`src/rtl/i2c_init_pkg.sv`:
```
// i2c_init_pkg: constants shared by the AK4619 power-up I2C sequencer.
//   - codec write-address byte
//   - 17-entry sequence ROM: transaction 1 (14 bytes) followed by
//     transaction 2 (3 bytes)
//   - per-transaction byte counts
//   - sequencer state enum
package i2c_init_pkg;

  localparam logic [7:0] CODEC_ADDR_WR = 8'h20;  // 7-bit address 0x10, R/W=0

  localparam int TXN1_BYTES = 14;
  localparam int TXN2_BYTES = 3;
  localparam int SEQ_LEN    = TXN1_BYTES + TXN2_BYTES;

  // Transaction 1 programs registers 0x00-0x0B via auto-increment;
  // transaction 2 rewrites register 0x00 to release the ADC/DAC resets.
  localparam logic [7:0] SEQ_ROM [0:SEQ_LEN-1] = '{
    CODEC_ADDR_WR, 8'h00,
    8'h36, 8'hAE, 8'h1C, 8'h01, 8'h22, 8'h22,
    8'h30, 8'h30, 8'h30, 8'h30, 8'h22, 8'h00,
    CODEC_ADDR_WR, 8'h00, 8'h37
  };

  typedef enum logic [2:0] {
    ST_DELAY,
    ST_START,
    ST_BYTE,
    ST_STOP,
    ST_GAP,
    ST_DONE
  } state_e;

endpackage

```
`src/rtl/i2c_init_byte_tx.sv`:
```
// i2c_byte_tx: serialises one byte plus a released ACK bit as a
// 36-cycle SCL/SDA pattern (9 bits x 4 cycles, MSB first).
//   clk, rst     clock, synchronous active-high reset
//   go_i         start a new byte; its first cycle is produced this edge
//   byte_i       byte to send, sampled when go_i is high
//   scl_o/sda_o  line values for the cycle being produced at this edge
//                (combinational; the parent registers them)
//   byte_done_o  one-cycle pulse the cycle after the last (ACK) cycle
module i2c_byte_tx (
  input  logic       clk,
  input  logic       rst,
  input  logic       go_i,
  input  logic [7:0] byte_i,
  output logic       scl_o,
  output logic       sda_o,
  output logic       byte_done_o
);

  logic       active_q;
  logic [3:0] bit_q;
  logic [1:0] ph_q;
  logic [7:0] shreg_q;
  logic       done_q;

  logic [3:0] cur_bit;
  logic [1:0] cur_ph;
  logic       cur_msb;

  // go_i restarts at bit 0 / phase 0 in the same edge, so the next byte
  // follows the previous one with no idle cycle in between.
  assign cur_bit = go_i ? 4'd0 : bit_q;
  assign cur_ph  = go_i ? 2'd0 : ph_q;
  assign cur_msb = go_i ? byte_i[7] : shreg_q[7];

  assign scl_o       = (cur_ph == 2'd1) || (cur_ph == 2'd2);
  assign sda_o       = (cur_bit == 4'd8) ? 1'b1 : cur_msb;  // ACK slot released
  assign byte_done_o = done_q;

  always_ff @(posedge clk) begin
    if (rst) begin
      active_q <= 1'b0;
      bit_q    <= '0;
      ph_q     <= '0;
      shreg_q  <= '0;
      done_q   <= 1'b0;
    end else begin
      done_q <= 1'b0;
      if (go_i) begin
        active_q <= 1'b1;
        shreg_q  <= byte_i;
        bit_q    <= '0;
        ph_q     <= 2'd1;
      end else if (active_q) begin
        ph_q <= ph_q + 2'd1;
        if (ph_q == 2'd3) begin
          shreg_q <= {shreg_q[6:0], 1'b0};
          if (bit_q == 4'd8) begin
            active_q <= 1'b0;
            bit_q    <= '0;
            done_q   <= 1'b1;
          end else begin
            bit_q <= bit_q + 4'd1;
          end
        end
      end
    end
  end

endmodule

```
`src/rtl/i2c_init.sv`:
```
// i2c_init: power-up I2C configuration sequencer for the AK4619 codec.
// After reset it writes the two transactions held in SEQ_ROM, then idles
// with both lines released and done high.
//   clk      sequencer clock (LRCK frame clock)
//   rst      synchronous active-high reset; aborts and restarts everything
//   scl      SCL drive, 1 = release, 0 = pull low (registered)
//   sda_out  SDA drive, 1 = release, 0 = pull low (registered)
//   done     high once both transactions have completed (registered)
// Build option: I2C_INIT_STARTUP_DELAY_EN holds the bus idle for
// STARTUP_CYCLES cycles before the first START; otherwise START follows
// reset release directly and STARTUP_CYCLES only sizes the phase counter.
module i2c_init
  import i2c_init_pkg::*;
#(
  parameter int STARTUP_CYCLES = 4096
) (
  input  logic clk,
  input  logic rst,
  output logic scl,
  output logic sda_out,
  output logic done
);

  localparam int CW = (STARTUP_CYCLES > 4) ? $clog2(STARTUP_CYCLES) : 2;

`ifdef I2C_INIT_STARTUP_DELAY_EN
  localparam state_e RST_STATE = ST_DELAY;
`else
  localparam state_e RST_STATE = ST_START;
`endif

  // state_q/cnt_q name the bus cycle that the next edge will produce.
  state_e        state_q;
  logic [CW-1:0] cnt_q;
  logic [4:0]    idx_q;   // next ROM entry to send
  logic [3:0]    rem_q;   // bytes still to start in this transaction
  logic          txn_q;   // 0 = register block write, 1 = reset release
  logic          scl_q, sda_q, done_q;

  logic go, tx_scl, tx_sda, tx_done;

  // In BYTE, cnt_q==0 marks the first byte after START; later bytes are
  // launched back-to-back off byte_done.
  assign go = (state_q == ST_BYTE) &&
              ((cnt_q == '0) || (tx_done && (rem_q != 4'd0)));

  i2c_byte_tx u_tx (
    .clk        (clk),
    .rst        (rst),
    .go_i       (go),
    .byte_i     (SEQ_ROM[idx_q]),
    .scl_o      (tx_scl),
    .sda_o      (tx_sda),
    .byte_done_o(tx_done)
  );

  always_ff @(posedge clk) begin
    if (rst) begin
      state_q <= RST_STATE;
      cnt_q   <= '0;
      idx_q   <= '0;
      rem_q   <= '0;
      txn_q   <= 1'b0;
      scl_q   <= 1'b1;
      sda_q   <= 1'b1;
      done_q  <= 1'b0;
    end else begin
      case (state_q)
        ST_DELAY: begin
          scl_q <= 1'b1;
          sda_q <= 1'b1;
          if (cnt_q == CW'(STARTUP_CYCLES - 1)) begin
            state_q <= ST_START;
            cnt_q   <= '0;
          end else begin
            cnt_q <= cnt_q + 1'b1;
          end
        end
        ST_START: begin
          scl_q <= (cnt_q != CW'(2));
          sda_q <= (cnt_q == CW'(0));
          if (cnt_q == CW'(2)) begin
            state_q <= ST_BYTE;
            cnt_q   <= '0;
            rem_q   <= txn_q ? 4'(TXN2_BYTES) : 4'(TXN1_BYTES);
          end else begin
            cnt_q <= cnt_q + 1'b1;
          end
        end
        ST_BYTE: begin
          if (tx_done && (rem_q == 4'd0)) begin
            // First STOP cycle is produced here so it abuts the ACK bit.
            scl_q   <= 1'b0;
            sda_q   <= 1'b0;
            state_q <= ST_STOP;
            cnt_q   <= CW'(1);
          end else begin
            scl_q <= tx_scl;
            sda_q <= tx_sda;
          end
          if (go) begin
            cnt_q <= CW'(1);
            rem_q <= rem_q - 4'd1;
            idx_q <= (idx_q == 5'(SEQ_LEN - 1)) ? 5'd0 : idx_q + 5'd1;
          end
        end
        ST_STOP: begin
          scl_q <= 1'b1;
          sda_q <= (cnt_q == CW'(2));
          if (cnt_q == CW'(2)) begin
            state_q <= txn_q ? ST_DONE : ST_GAP;
            cnt_q   <= '0;
          end else begin
            cnt_q <= cnt_q + 1'b1;
          end
        end
        ST_GAP: begin
          scl_q <= 1'b1;
          sda_q <= 1'b1;
          if (cnt_q == CW'(3)) begin
            state_q <= ST_START;
            cnt_q   <= '0;
            txn_q   <= 1'b1;
          end else begin
            cnt_q <= cnt_q + 1'b1;
          end
        end
        ST_DONE: begin
          scl_q  <= 1'b1;
          sda_q  <= 1'b1;
          done_q <= 1'b1;
        end
        default: state_q <= ST_DONE;
      endcase
    end
  end

  assign scl     = scl_q;
  assign sda_out = sda_q;
  assign done    = done_q;

endmodule

```
`config.mk`:
```
export PLATFORM = asap7
export DESIGN_NAME = i2c_init
export DESIGN_NICKNAME = d
export VERILOG_FILES = /design/src/rtl/i2c_init_pkg.sv /design/src/rtl/i2c_init_byte_tx.sv /design/src/rtl/i2c_init.sv
export SDC_FILE = /design/constraint.sdc
export NUM_CORES = 1
export LEC_CHECK = 0
export ABC_AREA = 1
export BUFFER_PORTS_ARGS = -buffer_cell BUFx2_ASAP7_75t_R
export CELL_PAD_IN_SITES_DETAIL_PLACEMENT = 1
export CELL_PAD_IN_SITES_GLOBAL_PLACEMENT = 1
export CORE_ASPECT_RATIO = 2
export CORE_MARGIN = 2.5
export CORE_UTILIZATION = 40
export CORNER = TC
export CTS_BUF_LIST = BUFx8_ASAP7_75t_R
export DETAILED_ROUTE_END_ITERATION = 8
export PLACE_DENSITY = 0.7
export SLEW_MARGIN = 10
export SYNTH_ARGS = -nofsm -noshare
export SYNTH_HDL_FRONTEND = slang
export SYNTH_SLANG_ARGS = --single-unit
```
`constraint.sdc`:
```
# times in ps, capacitances in fF
create_clock -name clk -period 630 [get_ports clk]
set_input_delay 126 -clock clk [delete_from_list [all_inputs] [get_ports clk]]
set_output_delay 126 -clock clk [all_outputs]
set_load 5 [all_outputs]
```
==> results.py, run 1 <==
metrics = {
    "cells_and_area": {
        "syn_to_final_growth_pct": 7.150,
        "final_area_um2": 46.98,
        "nets": 365,
        "drive_above_1_share": 0.2308,
        "diodes": 0,
        "final_cells": 472,
        "final_cell_mix": "INVx1, DFFHQNx1, NAND2x1, NOR2x1, AOI21x1",
    },
    "critical_path": {
        "worstPathArrival_ps": 409,
        "cp_num_buf_inv": 1,
        "worst-path-max-fanout": 14,
        "crit_type": "flop to flop",
        "worst-path-stages": 8,
        "worst_setup_path_end_kind": "flop",
        "cp_data_required_time_ps": 669,
        "rr_worst_depth": 8,
        "critPathTopFamily": "compound AO/OA/AOI/OAI gates",
        "start_kind": "flop",
        "crit_slowest_cell": "DFFHQNx1",
        "path_cells": "INVx2, NAND2x2, NOR2x2, OAI21x1, OAI21x1, NOR2x1, XOR2x2, NOR2x2",
        "max_stage_delay_ps": 81,
    },
    "power": {
        "power_frac_comb": 0.460,
        "p_int_uw": 189.6,
        "ir_drop_mv": 2.074,
        "p_switching_uw": 144.9,
        "p_clk_frac": 0.193,
        "power_density_mw_per_mm2": 7121,
        "swShare": 0.4330,
        "p_seq_frac": 0.346,
        "p_leak_uw": 0.04229,
        "total_power_uw": 334.5,
    },
    "cts": {
        "holdBufCountCts": 0,
        "clock_latency_ps": 51,
        "clock-sinks": 44,
        "cts_buffers": 5,
        "cts_max_path_buffers": 2,
        "cts_max_level": 2,
        "clkTransAtPathRegs_ps": 19,
        "ctsResizeCount": 0,
        "cts_tree": "built",
        "cts_post_setup_buffers_inserted": 0,
        "clockRootBuffer": "BUFx8",
    },
    "yosys": {
        "yosys.area.top_type_share": 0.2927,
        "ys_ff_latch": 44,
        "async_flop_share": 0,
        "syn_inst": 365,
        "synth_cell_types": 32,
        "synth-main-ff-cell": "DFFHQNx1",
        "syn-cell-area_um2": 43.84,
        "syn_area_per_cell_um2": 0.1201,
        "yosys.area.top_type": "DFFHQNx1",
        "synth_area_leaders": "DFFHQNx1, NAND2x1, AOI21x1, NOR2x1, OAI21x1",
        "syn-num-nets": 367,
        "synth_warnings": 1,
        "ys_seq_area_frac": 0.2927,
    },
    "die": {
        "num_rows": 54,
        "dieArea_um2": 245.6,
        "start_util": 0.4094,
        "die_x_um": 12.40,
        "coreArea_um2": 107.1,
        "pin_count": 5,
        "die_h_um": 19.80,
    },
    "worst_hold_path": {
        "hold_depth": 3,
        "hold_class": "flop to flop",
    },
    "drt": {
        "ant_nets": 0,
        "wl_m4_um": 15,
        "drt_first_pass_iters": 2,
        "vias": 2751,
        "m3_length_um": 566,
        "initialDrtViolationCount": 37,
        "wl_m2_um": 264,
        "wl_per_cell_um": 1.822,
        "routed_wl_um": 860,
        "drc": 0,
        "vias_per_cell": 5.828,
    },
    "sta": {
        "slew_violations": 0,
        "skew_ps": 3.029,
        "fmax_mhz": 2697,
        "setup_viol": 0,
        "hold_slack_ps": 67.64,
        "slew_headroom": 0.4999,
        "timing_hold_violations_final": 0,
        "worstMarginPinSlew_ps": 160.0,
        "rsz0062_at_grt": "no",
        "tns_ps": 0,
        "period_share": 0.5886,
        "period_needed_ps": 370.8,
    },
    "flow_run": {
        "drv_cap": 0,
    },
    "placed_design": {
        "dp_hpwl_um": 701.1,
        "portBuffers": 4,
        "dp_cells": 464,
        "finalWeightedCongestion": 0.5258,
        "place_area_um2": 45.77,
    },
    "global_route": {
        "grt.overflow.total": 0,
        "grt_max_degree": 23,
        "grt_pass1_wl_um": 1395,
        "grt_pass1_vias": 2920,
        "grt_usage": 0.04440,
    },
    "status": {
        "status": "complete, no violations",
    },
}
==> power by group through the flow <==
stage          combinational (uW)  clock (uW)  sequential, uW
2_1_floorplan                 149           0             113
3_3_place_gp                  154           0             119
3_5_place_dp                  155           0             119
4_1_cts                       156        65.8             116
5_1_grt                       162        67.7             117
6_report                      154        64.7             116
==> cell families after synthesis <==
| family | share of synthesized area |
|---|---|
| simple gates | 0.3316 |
| compound gates | 0.2268 |
| buf+inv | 0.09046 |
| flops | 0.2927 |
| xor+xnor | 0.05853 |
==> area by class of cell <==
class,instances,area [um2]
fill,746,60.10
multi-input combinational,256,27.05
sequential,44,12.83
tap,108,3.149
inverter,52,2.449
clock buffer,5,0.8748
clock inverter,3,0.3353
timing repair buffer,4,0.2916
==> path summary, 6_finish.rpt <==
path                    from               to  slack [ps]
max               state_q[1]         cnt_q[4]         259
min          u_tx.shreg_q[3]  u_tx.shreg_q[3]          68
max reg2reg       state_q[1]         cnt_q[4]         259
min reg2reg  u_tx.shreg_q[3]  u_tx.shreg_q[3]          68
==> registers in the layout, summed over array words and instances (netlist names) <==
register / cells
scl: 1
state_q: 3
sda_out: 1
done: 1
u_tx.active_q: 1
u_tx.shreg_q: 8
u_tx.byte_done_o: 1
u_tx.bit_q: 4
txn_q: 1
cnt_q: 12
rem_q: 4
u_tx.ph_q: 2
idx_q: 5
==> through the flow <==
stage               utilization  setup WS, ps
finish                   0.4387         259.2
detailed placement       0.4274         237.9
floorplan                     -         341.8
global route             0.4387         240.8
global placement         0.4274         241.6
CTS                      0.4387         258.5
==> cells in the mapped netlist (all sizes together) (9+ instances only) <==
cell	number
INV	52
NAND2	46
DFFHQN	44
NOR2	35
AOI21	28
OAI21	24
AND2	20
AND3	20
AO21	19
OA21	16
XOR2	14
BUF	13
OR3	11
NAND3	9
==> worst min-delay path, delay by kind of cell, from the launching register on <==
| kind | cells | cell delay (ps) |
|---|---|---|
| flops | 1 | 55 |
| buf+inv | 1 | 5 |
| compound gates | 2 | 22 |
==> layer usage <==
| layer | track usage | vias to the layer above | share of wire |
|---|---|---|---|
| M5 | 0.01223 | 0 | 0.016 |
| M6 | 0 | 0 | 0 |
| M2 | 0.06870 | 1537 | 0.31 |
| M7 | 0 | - | 0 |
| M1 | - | 1173 | - |
| M4 | 0.007243 | 9 | 0.017 |
| M3 | 0.1197 | 32 | 0.66 |
Note: power is estimated with default switching activity, not from simulation.
==> run 2: changes to the inputs <==
--- a/config.mk
+++ b/config.mk
@@ -15,7 +15,7 @@
 export CORNER = TC
 export CTS_BUF_LIST = BUFx8_ASAP7_75t_R
 export DETAILED_ROUTE_END_ITERATION = 8
-export PLACE_DENSITY = 0.7
+export PLACE_DENSITY = 0.73
 export SLEW_MARGIN = 10
 export SYNTH_ARGS = -nofsm -noshare
 export SYNTH_HDL_FRONTEND = slang
==> constraint.sdc (replaced) <==
# times in ps, capacitances in fF
create_clock -name clk -period 329 [get_ports clk]
set_input_delay 65.8 -clock clk [delete_from_list [all_inputs] [get_ports clk]]
set_output_delay 65.8 -clock clk [all_outputs]
set_load 5 [all_outputs]
==> run 2 against run 1 <==
Non-clock buffer count increased by 12. First-iteration DRC count is the same. Flip-flop and latch count stayed put. Fmax increased by 22%. Worst hold slack gained 0.077 ps. Core utilization rose by 0.83 points. Highest routed layer unchanged. Via count grew 1.7%. Worst setup slack lost 230 ps. Critical path depth stayed put.
==> results.py, run 2 (synthesis results as in run 1) <==
metrics = {
    "status": {
        "status": "complete, no violations",
    },
    "drt": {
        "vias": 2797,
        "drc": 0,
        "vias_per_cell": 5.779,
        "ant_nets": 0,
        "wl_per_cell_um": 1.756,
        "routed_wl_um": 850,
        "drt_first_pass_iters": 2,
        "initialDrtViolationCount": 37,
    },
    "die": {
        "die_x_um": 12.40,
        "coreArea_um2": 107.1,
        "die_h_um": 19.80,
        "start_util": 0.4094,
        "pin_count": 5,
        "dieArea_um2": 245.6,
        "num_rows": 54,
    },
    "cells_and_area": {
        "final_area_um2": 47.87,
        "syn_to_final_growth_pct": 9.179,
        "top_regs": "cnt_q (12), u_tx.shreg_q (8), idx_q (5)",
        "final_cell_mix": "INVx1, DFFHQNx1, NAND2x1, NOR2x1, AOI21x1",
        "diodes": 0,
        "nets": 377,
        "drive_above_1_share": 0.2527,
        "fillCellCount": 733,
        "multiInputGateArea_um2": 27.05,
        "regMostFlops": "cnt_q",
        "register_area_um2": 12.83,
        "final_cells": 484,
        "final_common_cell": "INVx1",
        "largest_reg_flops": 12,
    },
    "critical_path": {
        "path_cells": "NOR2x1, AND2x4, NAND2x1, OAI21x1, AND2x2, NAND2x1, OR2x2, AND2x2",
        "cp_data_required_time_ps": 367,
        "worstPathArrival_ps": 342,
        "start_kind": "flop",
        "critPathTopFamily": "simple AND/OR/NAND/NOR gates",
        "cp_num_buf_inv": 0,
        "max_stage_delay_ps": 77,
        "worst-path-max-fanout": 6,
        "regToRegStartpoint": "cnt_q[0]",
        "worst_setup_path_end_kind": "flop",
        "crit_start": "cnt_q[0]",
        "crit_type": "flop to flop",
        "crit_slowest_cell": "DFFHQNx1",
    },
    "placed_design": {
        "finalWeightedCongestion": 0.5403,
        "dp_cells": 476,
        "portBuffers": 4,
        "dp_hpwl_um": 697.5,
        "place_ws_ps": 24.79,
        "place_area_um2": 46.82,
    },
    "flow_run": {
        "drv_cap": 0,
    },
    "sta": {
        "slew_violations": 0,
        "slew_headroom": 0.6334,
        "timing_hold_violations_final": 0,
        "fin_ws_ps": 25.07,
        "fmax_mhz": 3290,
        "setup_viol": 0,
        "period_needed_ps": 303.9,
        "skew_ps": 2.699,
        "period_share": 0.9238,
        "tns_ps": 0,
        "rsz0062_at_grt": "no",
        "worstMarginPinSlew_ps": 117.3,
    },
    "worst_hold_path": {
        "hp-start": "u_tx.shreg_q[3]",
        "hold_class": "flop to flop",
    },
    "cts": {
        "clkTransAtPathRegs_ps": 18,
        "cts_max_path_buffers": 2,
        "ctsResizeCount": 0,
        "holdBufCountCts": 0,
        "clock_latency_ps": 49,
        "cts_tree": "built",
        "clockRootBuffer": "BUFx8",
        "clock-sinks": 44,
        "cts_buffers": 5,
        "cts_post_setup_buffers_inserted": 0,
        "cts_max_level": 2,
    },
    "global_route": {
        "grt_pass1_wl_um": 1395,
        "grt.overflow.total": 0,
        "grt_max_degree": 22,
        "grt_usage": 0.04407,
        "grt_pass1_vias": 2999,
    },
    "power": {
        "power_density_mw_per_mm2": 13470,
        "ir_drop_mv": 3.019,
        "p_leak_uw": 0.04393,
        "total_power_uw": 644.9,
    },
}
-- run 2: final cells by class --
cell class	count	share of cell area
flip-flops and latches	44	0.2680
repair buffers	16	0.02802
inverters	52	0.05117
clock inverters	3	0.003655
clock buffers	5	0.01828
well taps	108	0.06579
multi-input cells	256	0.5650
-- run 2: final timing paths --
path,slack (ps),cells past startpoint,end
worst min-delay path,68,3,u_tx.shreg_q[3]
worst max-delay path,25,8,state_q[1]
worst min register to register,68,3,u_tx.shreg_q[3]
worst max register to register,25,8,state_q[1]
-- run 2: per-stage QoR --
stage	hold slack, ps	util
floorplan	63.97	-
global placement	67.27	0.4372
detailed placement	68.23	0.4372
CTS	68.41	0.4470
global route	69.26	0.4470
finish	67.72	0.4470
-- run 2: routing by layer --
layer	part of all wire	vias up	GRT usage	wire length [um]
M7	0	-	0	0
M6	0	0	0	0
M5	0.016	0	0.01256	14
M4	0.024	8	0.008066	20
M3	0.64	37	0.1165	540
M2	0.32	1556	0.06996	274
M1	-	1196	-	-
-- run 2: report_power, final --
| part | internal, uW | total (uW) | leakage (uW) | switching, uW |
|---|---|---|---|---|
| combinational | 124 | 320 | 0.0329 | 196 |
| clock | 54.5 | 112 | 0.00135 | 57.3 |
| sequential | 194 | 214 | 0.00967 | 19.8 |
| total | 372 | 645 | 0.0439 | 273 |
-- run 2: worst register-to-register path, delay by kind of cell, from the launching register on --
| kind | cells | stage delay, ps |
|---|---|---|
| AO/OA/AOI/OAI | 1 | 20 |
| flip-flops | 1 | 77 |
| AND/OR/NAND/NOR | 7 | 196 |
